**config.mk**
```make
export PLATFORM = asap7
export DESIGN_NAME = cpu_control_fsm_flat
export DESIGN_NICKNAME = d
export VERILOG_FILES = /design/src/rtl/cpu_control_fsm_pkg.sv /design/src/rtl/cpu_control_fsm_if.sv /design/src/rtl/cpu_control_fsm_branch_cond_eval.sv /design/src/rtl/cpu_control_fsm.sv /design/src/flat_wrapper.sv
export SDC_FILE = /design/constraint.sdc
export NUM_CORES = 1
export LEC_CHECK = 0
export BUFFER_PORTS_ARGS = -buffer_cell BUFx4_ASAP7_75t_R
export CAP_MARGIN = 15
export CORE_MARGIN = 2
export CORE_UTILIZATION = 30
export CORNER = TC
export DETAILED_ROUTE_END_ITERATION = 12
export PLACE_DENSITY = 0.58
export SYNTH_ARGS = -nofsm -noshare
export SYNTH_HDL_FRONTEND = slang
export SYNTH_HIERARCHICAL = 1
export SYNTH_MINIMUM_KEEP_SIZE = 0
export SYNTH_SLANG_ARGS = --single-unit
```
**constraint.sdc**
```tcl
# times in ps, capacitances in fF
create_clock -name clk -period 330 [get_ports clk]
set_input_delay 82.5 -clock clk [delete_from_list [all_inputs] [get_ports clk]]
set_output_delay 82.5 -clock clk [all_outputs]
set_load 0.5 [all_outputs]
```
**src/rtl/cpu_control_fsm_pkg.sv**
```systemverilog
// ---------------------------------------------------------------------------
// cpu_ctrl_pkg
// Purpose : shared encodings for the CPU instruction-sequencing controller.
//           Holds the state enumeration, the opcode/op field values, the
//           mem_cmd, vsel, one-hot nsel and branch-condition codes, plus the
//           registered-output record and a helper that maps each state to
//           its strobe pattern.
// Ports   : none (package)
// ---------------------------------------------------------------------------
package cpu_ctrl_pkg;

    typedef enum logic [4:0] {
        S_RST, S_IF1, S_IF2, S_UPC, S_DEC,
        S_MOVI, S_GETA, S_GETB, S_EXEC, S_WB,
        S_LGETA, S_SGETA, S_CALC, S_LADDR, S_MRD, S_LWB,
        S_SGETB, S_PASS, S_MWR, S_BR, S_HALT
    } state_t;

    localparam logic [2:0] OPC_BR   = 3'b001;
    localparam logic [2:0] OPC_LDR  = 3'b011;
    localparam logic [2:0] OPC_STR  = 3'b100;
    localparam logic [2:0] OPC_ALU  = 3'b101;
    localparam logic [2:0] OPC_MOV  = 3'b110;
    localparam logic [2:0] OPC_HALT = 3'b111;

    localparam logic [1:0] OP_ADD   = 2'b00;
    localparam logic [1:0] OP_CMP   = 2'b01;
    localparam logic [1:0] OP_AND   = 2'b10;
    localparam logic [1:0] OP_MVN   = 2'b11;
    localparam logic [1:0] OP_MOVSH = 2'b00;
    localparam logic [1:0] OP_MOVI  = 2'b10;

    localparam logic [1:0] MEM_NONE  = 2'b00;
    localparam logic [1:0] MEM_READ  = 2'b01;
    localparam logic [1:0] MEM_WRITE = 2'b10;

    localparam logic [1:0] VSEL_C     = 2'b00;
    localparam logic [1:0] VSEL_PC    = 2'b01;
    localparam logic [1:0] VSEL_IMM   = 2'b10;
    localparam logic [1:0] VSEL_MDATA = 2'b11;

    localparam logic [2:0] NSEL_NONE = 3'b000;
    localparam logic [2:0] NSEL_RN   = 3'b001;
    localparam logic [2:0] NSEL_RD   = 3'b010;
    localparam logic [2:0] NSEL_RM   = 3'b100;

    localparam logic [2:0] COND_AL = 3'b000;
    localparam logic [2:0] COND_EQ = 3'b001;
    localparam logic [2:0] COND_NE = 3'b010;
    localparam logic [2:0] COND_LT = 3'b011;
    localparam logic [2:0] COND_LE = 3'b100;

    typedef struct packed {
        logic [2:0] nsel;
        logic [1:0] vsel;
        logic       write;
        logic       loada;
        logic       loadb;
        logic       loadc;
        logic       loads;
        logic       asel;
        logic       bsel;
        logic       load_ir;
        logic       load_pc;
        logic       reset_pc;
        logic       pc_sel;
        logic       addr_sel;
        logic       load_addr;
        logic [1:0] mem_cmd;
        logic       halted;
    } ctrl_out_t;

    // True for every opcode/op pair the decoder knows how to sequence.
    function automatic logic isLegal(input logic [2:0] opc, input logic [1:0] op);
        logic ok;
        ok = 1'b0;
        case (opc)
            OPC_MOV: ok = (op == OP_MOVI) || (op == OP_MOVSH);
            OPC_ALU, OPC_LDR, OPC_STR, OPC_BR, OPC_HALT: ok = 1'b1;
            default: ok = 1'b0;
        endcase
        return ok;
    endfunction

    // Strobe pattern for a state. EXEC needs the instruction fields because
    // CMP updates status instead of C, and MVN / MOV-shift zero the A input.
    // The branch load_pc is flag-dependent and is added outside this table.
    function automatic ctrl_out_t stateOutputs(input state_t s,
                                               input logic [2:0] opc,
                                               input logic [1:0] op);
        ctrl_out_t o;
        o = '0;
        case (s)
            S_RST:  begin o.reset_pc = 1'b1; o.load_pc = 1'b1; end
            S_IF1:  begin o.addr_sel = 1'b1; o.mem_cmd = MEM_READ; end
            S_IF2:  begin o.addr_sel = 1'b1; o.mem_cmd = MEM_READ; o.load_ir = 1'b1; end
            S_UPC:  o.load_pc = 1'b1;
            S_MOVI: begin o.nsel = NSEL_RN; o.vsel = VSEL_IMM; o.write = 1'b1; end
            S_GETA, S_LGETA, S_SGETA: begin o.nsel = NSEL_RN; o.loada = 1'b1; end
            S_GETB: begin o.nsel = NSEL_RM; o.loadb = 1'b1; end
            S_EXEC: begin
                if (opc == OPC_ALU && op == OP_CMP) o.loads = 1'b1;
                else                                o.loadc = 1'b1;
                o.asel = (opc == OPC_ALU && op == OP_MVN) ||
                         (opc == OPC_MOV && op == OP_MOVSH);
            end
            S_WB:    begin o.nsel = NSEL_RD; o.vsel = VSEL_C; o.write = 1'b1; end
            S_CALC:  begin o.bsel = 1'b1; o.loadc = 1'b1; end
            S_LADDR: o.load_addr = 1'b1;
            S_MRD:   o.mem_cmd = MEM_READ;
            S_LWB:   begin o.mem_cmd = MEM_READ; o.nsel = NSEL_RD; o.vsel = VSEL_MDATA; o.write = 1'b1; end
            S_SGETB: begin o.nsel = NSEL_RD; o.loadb = 1'b1; end
            S_PASS:  begin o.asel = 1'b1; o.loadc = 1'b1; end
            S_MWR:   o.mem_cmd = MEM_WRITE;
            S_BR:    o.pc_sel = 1'b1;
            S_HALT:  o.halted = 1'b1;
            default: o = '0;
        endcase
        return o;
    endfunction

endpackage

```
**src/rtl/cpu_control_fsm_if.sv**
```systemverilog
// ---------------------------------------------------------------------------
// cpu_control_fsm_if
// Purpose : bundle between the controller and the datapath / memory side.
// Signals : opcode, op, cond, N, V, Z   decoded fields and status flags
//           nsel ... halted              every controller strobe
//           illegal                      only with CTRL_ILLEGAL_HALT_EN
// Modports: master = controller, slave = datapath/memory/decoder side.
// ---------------------------------------------------------------------------
interface cpu_control_fsm_if;
    logic [2:0] opcode;
    logic [1:0] op;
    logic [2:0] cond;
    logic       N;
    logic       V;
    logic       Z;
    logic [2:0] nsel;
    logic [1:0] vsel;
    logic       write;
    logic       loada;
    logic       loadb;
    logic       loadc;
    logic       loads;
    logic       asel;
    logic       bsel;
    logic       load_ir;
    logic       load_pc;
    logic       reset_pc;
    logic       pc_sel;
    logic       addr_sel;
    logic       load_addr;
    logic [1:0] mem_cmd;
    logic       halted;
`ifdef CTRL_ILLEGAL_HALT_EN
    logic       illegal;
`endif

    modport master (
        input  opcode, op, cond, N, V, Z,
        output nsel, vsel, write, loada, loadb, loadc, loads, asel, bsel,
               load_ir, load_pc, reset_pc, pc_sel, addr_sel, load_addr,
               mem_cmd, halted
`ifdef CTRL_ILLEGAL_HALT_EN
        , output illegal
`endif
    );

    modport slave (
        output opcode, op, cond, N, V, Z,
        input  nsel, vsel, write, loada, loadb, loadc, loads, asel, bsel,
               load_ir, load_pc, reset_pc, pc_sel, addr_sel, load_addr,
               mem_cmd, halted
`ifdef CTRL_ILLEGAL_HALT_EN
        , input illegal
`endif
    );
endinterface

```
**src/rtl/cpu_control_fsm_branch_cond_eval.sv**
```systemverilog
// ---------------------------------------------------------------------------
// branch_cond_eval
// Purpose : combinational branch-condition evaluator, kept separate so a
//           later BL/BX extension can reuse it.
// Ports   : i_cond [2:0] condition code, i_n/i_v/i_z status flags,
//           o_taken       1 when the branch should be taken
// ---------------------------------------------------------------------------
module branch_cond_eval
    import cpu_ctrl_pkg::*;
(
    input  logic [2:0] i_cond,
    input  logic       i_n,
    input  logic       i_v,
    input  logic       i_z,
    output logic       o_taken
);

    // Signed less-than is N^V; unused codes never branch.
    always_comb begin
        o_taken = 1'b0;
        case (i_cond)
            COND_AL: o_taken = 1'b1;
            COND_EQ: o_taken = i_z;
            COND_NE: o_taken = ~i_z;
            COND_LT: o_taken = i_n ^ i_v;
            COND_LE: o_taken = (i_n ^ i_v) | i_z;
            default: o_taken = 1'b0;
        endcase
    end

endmodule

```
**src/rtl/cpu_control_fsm.sv**
```systemverilog
// ---------------------------------------------------------------------------
// cpu_control_fsm
// Purpose : fetch / decode / execute sequencer. Moore machine with
//           registered strobes; only the branch load_pc follows the flags
//           combinationally.
// Ports   : clk    rising-edge clock
//           reset  synchronous active-high, returns to RST
//           bus    cpu_control_fsm_if.master (fields, flags, all strobes)
// Params  : MEM_WAIT (0..7) extra cycles each memory read is held
// Config  : CTRL_ILLEGAL_HALT_EN - unknown opcode/op halts and raises a
//           sticky 'illegal' output; otherwise it is treated as a NOP.
// ---------------------------------------------------------------------------
module cpu_control_fsm
    import cpu_ctrl_pkg::*;
#(
    parameter int MEM_WAIT = 0
)(
    input  logic                clk,
    input  logic                reset,
    cpu_control_fsm_if.master   bus
);

`ifdef CTRL_ILLEGAL_HALT_EN
    localparam state_t ILLEGAL_NEXT = S_HALT;
`else
    localparam state_t ILLEGAL_NEXT = S_IF1;
`endif

    state_t     r_state;
    ctrl_out_t  r_out;
    logic [2:0] r_waitCnt;
    logic       r_isStore;
    state_t     w_nextState;
    logic       w_waitDone;
    logic       w_taken;

    // The counter starts at zero on entry to a wait state, so the state is
    // held for MEM_WAIT extra cycles.
    assign w_waitDone = (r_waitCnt == 3'(MEM_WAIT));

    // Next-state map. LADDR is shared by loads and stores, so the flavour
    // latched at decode picks the branch out of it.
    function automatic state_t nextState(input state_t s,
                                         input logic [2:0] opc,
                                         input logic [1:0] op,
                                         input logic waitDone,
                                         input logic isStore);
        state_t n;
        n = S_RST;
        case (s)
            S_RST:   n = S_IF1;
            S_IF1:   n = waitDone ? S_IF2 : S_IF1;
            S_IF2:   n = S_UPC;
            S_UPC:   n = S_DEC;
            S_DEC: begin
                case (opc)
                    OPC_MOV:  n = (op == OP_MOVI)  ? S_MOVI :
                                  (op == OP_MOVSH) ? S_GETB : ILLEGAL_NEXT;
                    OPC_ALU:  n = (op == OP_MVN) ? S_GETB : S_GETA;
                    OPC_LDR:  n = S_LGETA;
                    OPC_STR:  n = S_SGETA;
                    OPC_BR:   n = S_BR;
                    OPC_HALT: n = S_HALT;
                    default:  n = ILLEGAL_NEXT;
                endcase
            end
            S_MOVI:  n = S_IF1;
            S_GETA:  n = S_GETB;
            S_GETB:  n = S_EXEC;
            S_EXEC:  n = (opc == OPC_ALU && op == OP_CMP) ? S_IF1 : S_WB;
            S_WB:    n = S_IF1;
            S_LGETA, S_SGETA: n = S_CALC;
            S_CALC:  n = S_LADDR;
            S_LADDR: n = isStore ? S_SGETB : S_MRD;
            S_MRD:   n = waitDone ? S_LWB : S_MRD;
            S_LWB:   n = S_IF1;
            S_SGETB: n = S_PASS;
            S_PASS:  n = S_MWR;
            S_MWR:   n = S_IF1;
            S_BR:    n = S_IF1;
            S_HALT:  n = S_HALT;
            default: n = S_RST;
        endcase
        return n;
    endfunction

    assign w_nextState = nextState(r_state, bus.opcode, bus.op, w_waitDone, r_isStore);

    branch_cond_eval u_branchCond (
        .i_cond  (bus.cond),
        .i_n     (bus.N),
        .i_v     (bus.V),
        .i_z     (bus.Z),
        .o_taken (w_taken)
    );

`ifdef CTRL_ILLEGAL_HALT_EN
    logic r_illegal;
`endif

    // State register plus the registered strobe pattern of the state being
    // entered, so every output comes straight from a flop.
    always_ff @(posedge clk) begin
        if (reset) begin
            r_state   <= S_RST;
            r_out     <= stateOutputs(S_RST, 3'b000, 2'b00);
            r_waitCnt <= '0;
            r_isStore <= 1'b0;
`ifdef CTRL_ILLEGAL_HALT_EN
            r_illegal <= 1'b0;
`endif
        end else begin
            r_state <= w_nextState;
            r_out   <= stateOutputs(w_nextState, bus.opcode, bus.op);
            if ((r_state == S_IF1 || r_state == S_MRD) && !w_waitDone)
                r_waitCnt <= r_waitCnt + 3'd1;
            else
                r_waitCnt <= '0;
            if (r_state == S_DEC)
                r_isStore <= (bus.opcode == OPC_STR);
`ifdef CTRL_ILLEGAL_HALT_EN
            if (r_state == S_DEC && !isLegal(bus.opcode, bus.op))
                r_illegal <= 1'b1;
`endif
        end
    end

`ifdef CTRL_ILLEGAL_HALT_EN
    assign bus.illegal = r_illegal;
`endif

    assign bus.nsel      = r_out.nsel;
    assign bus.vsel      = r_out.vsel;
    assign bus.write     = r_out.write;
    assign bus.loada     = r_out.loada;
    assign bus.loadb     = r_out.loadb;
    assign bus.loadc     = r_out.loadc;
    assign bus.loads     = r_out.loads;
    assign bus.asel      = r_out.asel;
    assign bus.bsel      = r_out.bsel;
    assign bus.load_ir   = r_out.load_ir;
    // Branch target load depends on the live flags while in BR.
    assign bus.load_pc   = r_out.load_pc | ((r_state == S_BR) & w_taken);
    assign bus.reset_pc  = r_out.reset_pc;
    assign bus.pc_sel    = r_out.pc_sel;
    assign bus.addr_sel  = r_out.addr_sel;
    assign bus.load_addr = r_out.load_addr;
    assign bus.mem_cmd   = r_out.mem_cmd;
    assign bus.halted    = r_out.halted;

endmodule
```
**src/flat_wrapper.sv**
```systemverilog
// flat-port wrapper written by rule: the top's interface ports become plain ports
module cpu_control_fsm_flat import cpu_ctrl_pkg::*;
#(
    parameter int MEM_WAIT = 0
)
  (clk, reset, bus_opcode, bus_op, bus_cond, bus_N, bus_V, bus_Z, bus_nsel, bus_vsel, bus_write, bus_loada, bus_loadb, bus_loadc, bus_loads, bus_asel, bus_bsel, bus_load_ir, bus_load_pc, bus_reset_pc, bus_pc_sel, bus_addr_sel, bus_load_addr, bus_mem_cmd, bus_halted);
  cpu_control_fsm_if bus_i ();
  input  logic clk;
  input  logic reset;
  input wire logic [$bits(bus_i.opcode)-1:0] bus_opcode;
  input wire logic [$bits(bus_i.op)-1:0] bus_op;
  input wire logic [$bits(bus_i.cond)-1:0] bus_cond;
  input wire logic [$bits(bus_i.N)-1:0] bus_N;
  input wire logic [$bits(bus_i.V)-1:0] bus_V;
  input wire logic [$bits(bus_i.Z)-1:0] bus_Z;
  output wire logic [$bits(bus_i.nsel)-1:0] bus_nsel;
  output wire logic [$bits(bus_i.vsel)-1:0] bus_vsel;
  output wire logic [$bits(bus_i.write)-1:0] bus_write;
  output wire logic [$bits(bus_i.loada)-1:0] bus_loada;
  output wire logic [$bits(bus_i.loadb)-1:0] bus_loadb;
  output wire logic [$bits(bus_i.loadc)-1:0] bus_loadc;
  output wire logic [$bits(bus_i.loads)-1:0] bus_loads;
  output wire logic [$bits(bus_i.asel)-1:0] bus_asel;
  output wire logic [$bits(bus_i.bsel)-1:0] bus_bsel;
  output wire logic [$bits(bus_i.load_ir)-1:0] bus_load_ir;
  output wire logic [$bits(bus_i.load_pc)-1:0] bus_load_pc;
  output wire logic [$bits(bus_i.reset_pc)-1:0] bus_reset_pc;
  output wire logic [$bits(bus_i.pc_sel)-1:0] bus_pc_sel;
  output wire logic [$bits(bus_i.addr_sel)-1:0] bus_addr_sel;
  output wire logic [$bits(bus_i.load_addr)-1:0] bus_load_addr;
  output wire logic [$bits(bus_i.mem_cmd)-1:0] bus_mem_cmd;
  output wire logic [$bits(bus_i.halted)-1:0] bus_halted;
  assign bus_i.opcode = bus_opcode;
  assign bus_i.op = bus_op;
  assign bus_i.cond = bus_cond;
  assign bus_i.N = bus_N;
  assign bus_i.V = bus_V;
  assign bus_i.Z = bus_Z;
  assign bus_nsel = bus_i.nsel;
  assign bus_vsel = bus_i.vsel;
  assign bus_write = bus_i.write;
  assign bus_loada = bus_i.loada;
  assign bus_loadb = bus_i.loadb;
  assign bus_loadc = bus_i.loadc;
  assign bus_loads = bus_i.loads;
  assign bus_asel = bus_i.asel;
  assign bus_bsel = bus_i.bsel;
  assign bus_load_ir = bus_i.load_ir;
  assign bus_load_pc = bus_i.load_pc;
  assign bus_reset_pc = bus_i.reset_pc;
  assign bus_pc_sel = bus_i.pc_sel;
  assign bus_addr_sel = bus_i.addr_sel;
  assign bus_load_addr = bus_i.load_addr;
  assign bus_mem_cmd = bus_i.mem_cmd;
  assign bus_halted = bus_i.halted;
  cpu_control_fsm #(.MEM_WAIT(MEM_WAIT)) u_core (.clk(clk), .reset(reset), .bus(bus_i));
endmodule
```
Word-level counts from Yosys, hierarchy flattened. Index checks and enable logic that the tools add are counted.

Register bits: 30. Input bits: 13. Word-level logic and storage cells: 131.

Add/sub/neg operators: 1. Equality and inequality tests: 52. Muxes and demuxes: 27. Bitwise gates (word level): 7. Reductions and logical operators: 24.

Operators by type and width (count): == test 5 x 4 -> 1 bit, second input constant (16); one-hot mux 5 bit (15 select lines) (1); == test 5 bit, second input constant (10); == test 5 x 3 -> 1 bit, second input constant (7); one-hot mux 5 bit (6 select lines) (1); == test 5 x 2 -> 1 bit, second input constant (4); one-hot mux 3 bit (3 select lines) (2); == test 3 bit, second input constant (5); 2-to-1 mux 1 bit (14); OR reduction 2 bit (7); == test 5 x 1 -> 1 bit, second input constant (2); zero test 5 bit (2); 2-to-1 mux 5 bit (2); == test 3 x 2 -> 1 bit, second input constant (3); OR reduction 4 bit (2); == test 3 x 1 -> 1 bit, second input constant (2); zero test 3 bit (2); OR reduction 3 bit (2); OR reduction 6 bit (1); one-hot mux 1 bit (5 select lines) (1); == test 2 bit, second input constant (2); logical AND 1 bit (4); 2-to-1 mux 4 bit (1); one-hot mux 1 bit (2 select lines) (2); 12 further kinds (16).

Depth between registers and ports, before layout. Gate-level depths: netlist of run 1.

Depth after elaboration: 8. Gate-level depth with buffers: 10. Gate-level depth less buffers: 7.

By module. Netlist of run 1, hierarchy kept.

Modules (own cells, without submodules): cpu_control_fsm (times used 1, cells each 205, area an instance 24.465 sq um, sequential area each 8.748 sq um); branch_cond_eval (times used 1, cells each 10, area an instance 0.846 sq um, sequential area each 0.000 sq um).

Worst setup path before layout of run 1. Ideal clock, no wire load.

Path kind: input to register. Start: input port bus_op[0]. End: register u_core.r_out, in the netlist u_core/bus.nsel[0]. Arrival: 308.3 ps. Slack: 1.9 ps. Stages on the path: 7. Path buffers: 0. Cells stage by stage: INVx1 -> OR5x1 -> AND3x1 -> OR4x2 -> OR4x1 -> AOI21x1 -> OA31x2.

Cells in the longest elaborated chain, start to end: 8.

RTL lines: start: declaration (RTL line flat_wrapper.sv:11) `input wire logic [$bits(bus_i.op)-1:0] bus_op;`; zero test 2 bit (RTL line cpu_control_fsm.sv:58) `(op == OP_MOVSH) ? S_GETB : ILLEGAL_NEXT;`; 2-to-1 mux 3 bit (RTL line cpu_control_fsm.sv:58); 2-to-1 mux 5 bit (RTL line cpu_control_fsm.sv:57) `OPC_MOV: n = (op == OP_MOVI) ? S_MOVI :`; one-hot mux 5 bit (6 select lines) (RTL line cpu_control_fsm.sv:56) `case (opc)`; one-hot mux 5 bit (15 select lines) (*) (RTL line cpu_control_fsm.sv:50) `case (s)`; == test 5 x 3 -> 1 bit, or another cell as far along (RTL line cpu_control_fsm_pkg.sv:93) `case (s)`; OR reduction 4 bit (no line) or OR reduction 3 bit (tied branches); one-hot mux 3 bit (3 select lines) (*) (RTL line cpu_control_fsm_pkg.sv:93); end signal: assignment (RTL line cpu_control_fsm.sv:106) `r_out <= stateOutputs(S_RST, 3'b000, 2'b00);`; end signal: assignment (RTL line cpu_control_fsm.sv:114) `r_out <= stateOutputs(w_nextState, bus.opcode, bus.op);`; end: declaration (RTL line cpu_control_fsm.sv:30) `ctrl_out_t r_out;`.

Every way passes the cells marked *; elsewhere a longest branch is shown, timed or not. A chain may end at the register's enable or synchronous reset.

Worst setup path after layout of run 1.
Start: input port bus_N. End: output port bus_load_pc.

Cells in the longest elaborated chain, start to end: 5.

RTL lines: start: declaration (RTL line flat_wrapper.sv:13) `input wire logic [$bits(bus_i.N)-1:0] bus_N;`; XOR 1 bit (*) (RTL line cpu_control_fsm_branch_cond_eval.sv:25, cpu_control_fsm_branch_cond_eval.sv:26); OR 1 bit (RTL line cpu_control_fsm_branch_cond_eval.sv:26) `COND_LE: o_taken = (i_n ^ i_v) | i_z;`; one-hot mux 1 bit (5 select lines) (*) (RTL line cpu_control_fsm_branch_cond_eval.sv:21) `case (i_cond)`; via u_core.w_taken (RTL line cpu_control_fsm.sv:35) `logic w_taken;`; bitwise AND 1 bit (*) (RTL line cpu_control_fsm.sv:143) `assign bus.load_pc = r_out.load_pc | ((r_state == S_BR) & w_taken);`; OR 1 bit (*) (RTL line cpu_control_fsm.sv:143); end: declaration (RTL line flat_wrapper.sv:26) `output wire logic [$bits(bus_i.load_pc)-1:0] bus_load_pc;`.

Mark *: on every way through the listed nets, which the timed path passes. The rest lies on a longest branch.

==> results.cfg, run 1 <==
[synthesis]
yosys.area_share.xor_xnor_pct = 3.17
synth_nets = 228
ys_types = 36
synth_area_per_cell_um2 = 0.118
synth_ff_type = DFFHQNx1
ys_warn_count = 34
synth-adder-area-share_pct = 0
synthesized_cell_area_um2 = 25.3
synth_top_area_cells = DFFHQNx1 (35%), INVx1 (6.7%), AND3x1 (6.6%), AND2x2 (5.5%), AO21x1 (4.5%)
synth.largest_area_cell = DFFHQNx1
yosys.area.top_type_share_pct = 34.6
largest_family_of_logic_cells_by_synthesized_area = simple AND/OR/NAND/NOR gates
synth_compound_area_share_pct = 18.8
yosysSeqAreaShare_pct = 34.6
synth-simple-area-share_pct = 29.9
netlist_instances = 215
synth-async-reset-ratio_pct = 0
ys_ff_latch = 30

[timing]
report.final.hold_viol_count = 0
fmaxAchievable_mhz = 2980
setup_viols_final = 1
final-max-slew-violation-count = 0
fin_setup_tns_ps = -6.03
tightestPinTransition_ps = 64.9
slew-limit-headroom_pct = 79.7
finalWorstSetupSlack_ps = -6.03
final.setup_skew_ps = 3.94
holdWs_ps = 54.4
min_period_ps = 336
grt_setup_unrepaired = yes
layout_worst_path_cycle_share_pct = 102

[global_routing]
grt_max_degree = 15
grt_pass1_vias = 1780
globalRoute.totalOverflow = 0
wire_length_of_the_first_global_routing_pass_um = 870
total_routing_usage_gr_pct = 3.77

[critical_path]
setup_cp_type = input pin to output pin
timing.critical_path.from_type = input pin
setup.worst_path.end_class = output pin
cp_max_fo = 2
worst_ep_arrival_time_ps = 254
worst-endpoint-required_ps = 248

[route]
drc_errors = 0
drt_wl_total_um = 548
drt_pre_antenna_iters = 4
num_vias = 1965
routed_wirelength_normalized_by_instance_count_um = 1.62
antenna_violating_nets_post_route = 0
initialDrtViolationCount = 38
avgViaCountPerCell = 5.80

[floorplanning]
die-area_um2 = 174
boundaryPins = 34
fp-row-count = 33
core_um2 = 81.3
start_util_pct = 31.1
die_h_um = 13.2
die-width_um = 13.2

[clock_network]
clk_transition_reported_paths_ps = 28
cts_sinks = 30
ctsLongestPathBuffers = 2
cts.htree.levels = 2
clkLatencyLatePin_ps = 50
clock-root-buffer = BUFx2
cts_buffers = 5
number_of_buffers_inserted_for_hold_repair_after_clock_tree_synthesis = 0
tritoncts = built

[status]
run_status = finished, violations left
violations = negative setup slack

[min_path]
worst_hold_path_type = input pin to register

[power]
ir_drop_mv = 1.94
power.density_nw_per_um2 = 8220
sum_of_internal_switching_and_leakage_power_uw = 273
power.static_leakage_nw = 34.8

[layout]
final_net_count = 286
drive_above_1_share_pct = 45.8
mostFrequentLayoutCell = INVx1
final_standard_cell_utilization_of_the_core_pct = 40.9
layout_common_cells = INVx1 (39), BUFx4 (30), BUFx3 (30)
count_of_inserted_antenna_diode_cells = 0
area_growth_pct = 31.3

[placement]
port_buffers = 33
place.gp.congestion = 0.526
pre_cts_ws_ps = -33.4
detailedPlacementHpwl_um = 448

[job]
max_cap_viol_count = 0
## flip-flops by register name, indices dropped and copies added, names as in the netlist
| signal | flops |
|---|---|
| u_core/r_state | 5 |
| u_core/bus.nsel | 3 |
| u_core/r_waitCnt | 3 |
| u_core/bus.mem_cmd | 2 |
| u_core/bus.vsel | 2 |
| u_core/bus.addr_sel | 1 |
| u_core/bus.asel | 1 |
| u_core/bus.bsel | 1 |
| u_core/bus.halted | 1 |
| u_core/bus.load_addr | 1 |
| u_core/bus.load_ir | 1 |
| u_core/bus.loada | 1 |
| u_core/bus.loadb | 1 |
| u_core/bus.loadc | 1 |
| u_core/bus.loads | 1 |
| u_core/bus.pc_sel | 1 |
| u_core/bus.reset_pc | 1 |
| u_core/bus.write | 1 |
| u_core/r_isStore | 1 |
| u_core/r_out | 1 |
## cells by family after synthesis
kind of cell              after synthesis
and+or+nand+nor                        79
buffers and inverters                  58
AOI/OAI and AO/OA                      43
DFF                                    30
xor gates and xnor gates                5
## area by class of cell
cell class | count | area [um^2]
Clock buffer | 6 | 0.481
Clock inverter | 1 | 0.0729
Fill cell | 421 | 48.1
Inverter | 41 | 1.82
Multi-Input combinational cell | 127 | 13.3
Sequential cell | 30 | 8.78
Tap cell | 66 | 1.92
Timing Repair Buffer | 68 | 6.82
## per-layer routing
layer | global-route usage [%] | up-vias | wire length [um]
M6 | 0 | 0 | 0
M5 | 1.21 | 0 | 15
M1 | - | 828 | -
M3 | 7.41 | 94 | 266
M7 | 0 | - | 0
M4 | 1.32 | 22 | 39
M2 | 8.36 | 1021 | 226
## final timing paths
path / slack, ps / to / startpoint / cells past startpoint
worst max-delay path: -6 / bus_load_pc / bus_N / 8
worst min-delay path: 54 / u_core/bus.nsel[1]$_SDFF_PP0_ / reset / 2
worst max register to register: 5 / u_core/bus.nsel[0]$_SDFF_PP0_ / u_core/r_state[2]$_SDFF_PP0_ / 9
worst min register to register: 69 / u_core/r_waitCnt[2]$_SDFF_PP0_ / u_core/r_waitCnt[2]$_SDFF_PP0_ / 2
## power breakdown
part	switching (mW)	leakage [nW]	total, mW	internal [mW]
clock network	0.0364	0.554	0.0586	0.0222
registers	0.00277	6.73	0.120	0.117
logic	0.0434	27.5	0.0946	0.0512
## cell usage after synthesis (all sizes together) (6+ instances only)
| master | number |
|---|---|
| NOR2 | 7 |
| OA21 | 10 |
| BUF | 17 |
| AND4 | 6 |
| DFFHQN | 30 |
| AND2 | 17 |
| INV | 41 |
| OR4 | 6 |
| AO21 | 13 |
| NAND2 | 8 |
| AND3 | 19 |
## through the flow
stage / area, um^2 / instances
2_1_floorplan: 25.3 / 215
3_3_place_gp: 31.8 / 327
3_5_place_dp: 31.8 / 327
4_1_cts: 32.5 / 334
5_1_grt: 33.2 / 339
6_report: 33.2 / 339
## worst max-delay path: stages
cell     delay, ps
BUFx6f          13
XOR2x2          32
AO22x1          21
AO32x1          24
INVx1            9
OR4x1           38
NAND2x1         14
BUFx4f          19
## what timing repair did
| item | CTS | global route |
|---|---|---|
| gates cloned | 0 | 0 |
| gates resized for setup | 5 | 5 |
| setup endpoints to repair | 1 | 3 |
| setup buffers | 0 | 5 |
| pin swaps | 5 | 8 |
| endpoints found under the hold margin | 0 | 0 |
No activity file was read; power rests on OpenSTA's default activity.
==> inputs of run 2 (changes only) <==
--- a/config.mk
+++ b/config.mk
@@ -7,7 +7,6 @@
 export LEC_CHECK = 0
 export BUFFER_PORTS_ARGS = -buffer_cell BUFx4_ASAP7_75t_R
 export CAP_MARGIN = 15
-export CORE_MARGIN = 2
 export CORE_UTILIZATION = 30
 export CORNER = TC
 export DETAILED_ROUTE_END_ITERATION = 12
==> constraint.sdc (replaced) <==
# times in ps, capacitances in fF
create_clock -name clk -period 290 [get_ports clk]
set_input_delay 72.5 -clock clk [delete_from_list [all_inputs] [get_ports clk]]
set_output_delay 72.5 -clock clk [all_outputs]
set_load 0.5 [all_outputs]
==> run 2 against run 1 <==
Effect of this change:
- the run still ends with negative setup slack unresolved
- register-to-register slack worse by 42 ps
- critical path depth did not move
- total power up 27%
- combinational power increased by 26%
- non-clock buffer count is 26 higher
- hold slack got worse by 13 ps
- sequential cell count did not move
- cell count is 8.0% higher
- wire length decreased by 7.5%
- via count rose by 6.6%
==> results.cfg, run 2 (same netlist as run 1, synthesis figures left out) <==
[status]
run_status = finished, violations left
violations = negative setup slack

[timing]
slew-limit-headroom_pct = 81.6
fmaxAchievable_mhz = 3060
tightestPinTransition_ps = 59.0
grt_setup_unrepaired = yes
setup_viols_final = 13
min_period_ps = 326
final.setup_skew_ps = 4.56
layout_worst_path_cycle_share_pct = 113
finalWorstSetupSlack_ps = -36.3
final-max-slew-violation-count = 0
report.final.hold_viol_count = 0

[power]
power.density_nw_per_um2 = 9660
internal_power_component_uw = 250
sum_of_internal_switching_and_leakage_power_uw = 346
net-switching-power_uw = 96.2
share_seq_of_total_power_pct = 39.4
clock_network_fraction_of_design_power_pct = 26.3
netSwitchingFraction_pct = 27.8
power.share.combinational_pct = 34.4
power.static_leakage_nw = 40.1
ir_drop_mv = 2.02

[global_routing]
grt_pass1_vias = 2015
grt_max_degree = 12
gr-usage-m2_pct = 11.3
wire_length_of_the_first_global_routing_pass_um = 849
total_routing_usage_gr_pct = 5.29
globalRoute.totalOverflow = 0
top_usage_layer = M2
use_m3_pct = 10.5
grt.m4_usage_pct = 2.18

[route]
antenna_violating_nets_post_route = 0
drt_wl_total_um = 507
routed_wirelength_normalized_by_instance_count_um = 1.39
drc_errors = 0
num_vias = 2095
initialDrtViolationCount = 47
avgViaCountPerCell = 5.72
drt_pre_antenna_iters = 2

[critical_path]
cp_startpoint = u_core/r_state[3]$_SDFF_PP0_
worst-endpoint-required_ps = 330
depth_of_the_worst_register_to_register_path = 8
crit-reg2reg-capture = u_core/bus.nsel[0]$_SDFF_PP0_
timing.critical_path.from_type = register
worst_ep_arrival_time_ps = 366
setup_cp_type = register to register
regToRegStartpoint = u_core/r_state[3]$_SDFF_PP0_
cp_max_fo = 5
rrSetupSlack_ps = -36
setup.worst_path.end_class = register

[layout]
largest_register_ffs = 5
layout_common_cells = BUFx3 (51), INVx1 (39), BUFx4 (30)
area_growth_pct = 41.5
count_of_inserted_antenna_diode_cells = 0
top_register = u_core/r_state
final_net_count = 312
mostFrequentLayoutCell = BUFx3
final_standard_cell_utilization_of_the_core_pct = 44.0
fillers = 439
drive_above_1_share_pct = 49.7

[clock_network]
clock-root-buffer = BUFx2
clkLatencyLatePin_ps = 51
cts_sinks = 30
tritoncts = built
cts_buffers = 5
clk_transition_reported_paths_ps = 29
ctsLongestPathBuffers = 2
cts.htree.levels = 2

[floorplanning]
die_h_um = 11.2
boundaryPins = 34
fp-row-count = 33
die-width_um = 11.2
start_util_pct = 31.1
core_um2 = 81.3
die-area_um2 = 125

[min_path]
hold-path-endpoint = u_core/bus.nsel[1]$_SDFF_PP0_
worst_hold_path_type = input pin to register
timing.hold.worst_path_depth = 2
hold_start = reset

[placement]
port_buffers = 33
detailedPlacementHpwl_um = 426
place.gp.congestion = 0.573

[job]
max_cap_viol_count = 0
run 2: cell count changes in the layout (fill, tap and decap cells not counted), sizes merged:
cell  delta
BUF     +27
run 2: worst max-delay path, cell delays in order (launching register included):
cell and delay (ps):
DFFHQNx2 79, BUFx6f 27, BUFx6f 18, AND2x4 19, OA21x2 23, OR4x2 54, OR4x1 47, AOI21x1 19
OA31x2 29
run 2: power groups by stage:
stage	combinational (mW)	clock (mW)	sequential, mW
2_1_floorplan	0.0717	0	0.141
5_1_grt	0.124	0.0966	0.136
3_3_place_gp	0.112	0	0.141
3_5_place_dp	0.112	0	0.141
6_report	0.119	0.0909	0.136
4_1_cts	0.115	0.0926	0.136
run 2: metrics by stage:
stage | TNS [ps] | setup WS (ps) | instance area [um^2] | hold WS (ps) | cells
5_1_grt | -362 | -46.2 | 35.8 | 38.9 | 366
6_report | -277 | -36.3 | 35.8 | 41.0 | 366
2_1_floorplan | -22.4 | -21.6 | 25.4 | 67.0 | 215
3_5_place_dp | -329 | -49.8 | 33.8 | 75.5 | 350
3_3_place_gp | -309 | -46.1 | 33.8 | 74.6 | 350
4_1_cts | -251 | -37.3 | 35.3 | 40.1 | 364
run 2: how the worst max path moves through the flow:
stage                                    end  cells past startpoint  slack, ps
4_1_cts        u_core/bus.nsel[0]$_SDFF_PP0_                      8        -37
3_3_place_gp   u_core/bus.nsel[0]$_SDFF_PP0_                      8        -46
2_1_floorplan  u_core/bus.nsel[0]$_SDFF_PP0_                      8        -22
3_5_place_dp   u_core/bus.nsel[0]$_SDFF_PP0_                      8        -50
5_1_grt                          bus_load_pc                      6        -46
6_report       u_core/bus.nsel[0]$_SDFF_PP0_                      8        -36
run 2: metal layers:
metal  vias up  share of wire [%]  routed length, um
M7           -                  0                  0
M6           0                  0                  0
M5           0                3.4                 17
M4          25                9.3                 47
M3          94                 49                246
M2        1094                 39                196
M1         882                  -                  -
run 2: cell type report:
class	instances	area [um^2]	share of cell area, %
Sequential cell	30	8.76	24.5
Clock inverter	1	0.0729	0.204
Clock buffer	7	0.773	2.16
Tap cell	66	1.92	5.37
Multi-Input combinational cell	127	13.2	36.8
Timing Repair Buffer	94	9.26	25.9
Inverter	41	1.82	5.09
run 2: timing repair:
| item | 4_1_cts | 5_1_grt |
|---|---|---|
| gates cloned | 1 | 0 |
| setup buffers | 5 | 2 |
| endpoints found under the setup margin | 12 | 12 |
| pin swaps | 9 | 9 |
| hold buffers | 0 | 0 |
| gates resized for setup | 7 | 5 |
==> inputs of run 3 (changes only) <==
--- a/config.mk
+++ b/config.mk
@@ -10,7 +10,8 @@
 export CORE_UTILIZATION = 30
 export CORNER = TC
 export DETAILED_ROUTE_END_ITERATION = 12
-export PLACE_DENSITY = 0.58
+export PLACE_DENSITY = 0.51
+export SETUP_SLACK_MARGIN = 20.0
 export SYNTH_ARGS = -nofsm -noshare
 export SYNTH_HDL_FRONTEND = slang
 export SYNTH_HIERARCHICAL = 1
==> run 3 against run 2 <==
Effect of this change:
- critical path type unchanged
- die area stayed put
- register-to-register slack hardly changed
- fmax is 0.20% lower
- largest cell class unchanged
- the run still ends with negative setup slack unresolved
==> results.cfg, run 3 (same netlist as run 1, synthesis figures left out) <==
[floorplanning]
boundaryPins = 34
core_um2 = 81.3
fp-row-count = 33
start_util_pct = 31.1
die_h_um = 11.2
die-area_um2 = 125
die-width_um = 11.2

[critical_path]
critPathCapture = u_core/bus.nsel[0]$_SDFF_PP0_
path_buf_inv = 2
cp_max_fo = 7
rrSetupSlack_ps = -37
crit-reg2reg-capture = u_core/bus.nsel[0]$_SDFF_PP0_
critical_path.cell_chain = BUFx6f > BUFx12f > OR3x1 > AO21x1 > AO32x1 > OR3x2 > OR4x1 > AOI21x1 > OA31x2
worst_ep_arrival_time_ps = 365
timing.critical_path.from_type = register
setup_cp_type = register to register
crit_family = simple AND/OR/NAND/NOR gates
setup.worst_path.end_class = register
critical-path-max-stage-delay_ps = 57
depth_of_the_worst_register_to_register_path = 9
worst-endpoint-required_ps = 328
slowest_stage = DFFHQNx1
path_depth = 9
regToRegStartpoint = u_core/r_state[3]$_SDFF_PP0_
cp_startpoint = u_core/r_state[3]$_SDFF_PP0_

[clock_network]
clock-root-buffer = BUFx2
clkLatencyLatePin_ps = 50
cts_buffers = 5
clk_transition_reported_paths_ps = 30
cts_sinks = 30
cts.htree.levels = 2
number_of_buffers_inserted_for_hold_repair_after_clock_tree_synthesis = 0
tritoncts = built
ctsLongestPathBuffers = 2

[route]
antenna_violating_nets_post_route = 0
avgViaCountPerCell = 5.57
drc_errors = 0
drt_pre_antenna_iters = 3
initialDrtViolationCount = 16
routed_wirelength_normalized_by_instance_count_um = 1.41
drt_wl_total_um = 511
num_vias = 2017

[timing]
finalWorstSetupSlack_ps = -36.9
layout_worst_path_cycle_share_pct = 113
holdWs_ps = 41.7
final-max-slew-violation-count = 0
slew-limit-headroom_pct = 77.8
grt_setup_unrepaired = yes
min_period_ps = 327
final.setup_skew_ps = 4.79
report.final.hold_viol_count = 0
fmaxAchievable_mhz = 3060
tightestPinTransition_ps = 70.9
setup_viols_final = 12

[layout]
largest_register_ffs = 5
area_growth_pct = 41.1
fillers = 437
count_of_inserted_antenna_diode_cells = 0
mostFrequentLayoutCell = BUFx3
layout_common_cells = BUFx3 (47), INVx1 (38), BUFx4 (30), DFFHQNx1 (30), AND3x1 (18)
final_net_count = 308
drive_above_1_share_pct = 50.3
top_register = u_core/r_state

[min_path]
worst_hold_path_type = input pin to register
timing.hold.worst_path_depth = 2

[status]
violations = negative setup slack
run_status = finished, violations left

[power]
power.density_nw_per_um2 = 9420
ir_drop_mv = 2.26
power.static_leakage_nw = 40.1

[placement]
detailedPlacementHpwl_um = 429
port_buffers = 33
place.gp.congestion = 0.528
pre_cts_ws_ps = -48.3

[global_routing]
grt_max_degree = 15
wire_length_of_the_first_global_routing_pass_um = 826
grt_pass1_vias = 1941
total_routing_usage_gr_pct = 5.20
globalRoute.totalOverflow = 0

[job]
max_cap_viol_count = 0
## run 3: changes by cell type in the layout (fill, tap and decap cells not counted), sizes merged
| cell | previous run | this run |
|---|---|---|
| INV | 42 | 41 |
| BUF | 101 | 98 |
## run 3: worst min-delay path by stage
stage                                   startpoint                             end
CTS                                          reset   u_core/bus.nsel[1]$_SDFF_PP0_
detailed placement  u_core/r_waitCnt[0]$_SDFF_PP0_  u_core/r_waitCnt[0]$_SDFF_PP0_
global placement    u_core/r_waitCnt[0]$_SDFF_PP0_  u_core/r_waitCnt[0]$_SDFF_PP0_
finish                                       reset   u_core/bus.nsel[1]$_SDFF_PP0_
floorplan           u_core/r_waitCnt[0]$_SDFF_PP0_  u_core/r_waitCnt[0]$_SDFF_PP0_
global route                                 reset   u_core/bus.nsel[1]$_SDFF_PP0_
## run 3: repair_timing
item                                    CTS  global route
resized for setup                        13             2
pin swaps                                13             9
hold endpoints to repair                  0             0
setup buffers                             5             2
endpoints found under the setup margin   13            14
## run 3: through the flow
| stage | util (%) | power (mW) | setup TNS [ps] | cells | instance area [um^2] |
|---|---|---|---|---|---|
| after floorplan | - | 0.213 | -22.5 | 215 | 25.4 |
| after global placement | 41.5 | 0.254 | -320 | 347 | 33.8 |
| after detailed placement | 41.5 | 0.253 | -336 | 347 | 33.8 |
| after CTS | 43.6 | 0.337 | -201 | 360 | 35.5 |
| after global routing | 43.9 | 0.348 | -309 | 362 | 35.7 |
| final | 43.9 | 0.337 | -210 | 362 | 35.7 |
## run 3: where the power goes
group	internal (mW)	switching, mW	leakage, nW
combinational	0.0678	0.0500	32.6
sequential	0.133	0.00283	6.63
clock	0.0415	0.0413	0.853
total	0.242	0.0941	40.1
## run 3: worst reg2reg max path, stage by stage (launching register included)
cell      delay, ps
DFFHQNx1         57
BUFx6f           23
BUFx12f          18
OR3x1            33
AO21x1           23
AO32x1           33
OR3x2            42
OR4x1            38
AOI21x1          17
OA31x2           31
## run 3: area by class of cell
type | instances | area, um^2 | area share, %
Clock buffer | 8 | 0.758 | 2.12
Inverter | 41 | 1.84 | 5.14
Multi-Input combinational cell | 127 | 13.4 | 37.5
Sequential cell | 30 | 8.75 | 24.5
Tap cell | 66 | 1.92 | 5.39
Timing Repair Buffer | 90 | 9.07 | 25.4
## run 3: layer usage
| metal | global-route usage (%) | up-vias | wire [um] |
|---|---|---|---|
| M3 | 10.4 | 80 | 245 |
| M2 | 11.1 | 1042 | 211 |
| M5 | 1.99 | 0 | 19 |
| M1 | - | 874 | - |
| M7 | 0 | - | 0 |
| M6 | 0 | 0 | 0 |
| M4 | 1.75 | 21 | 35 |
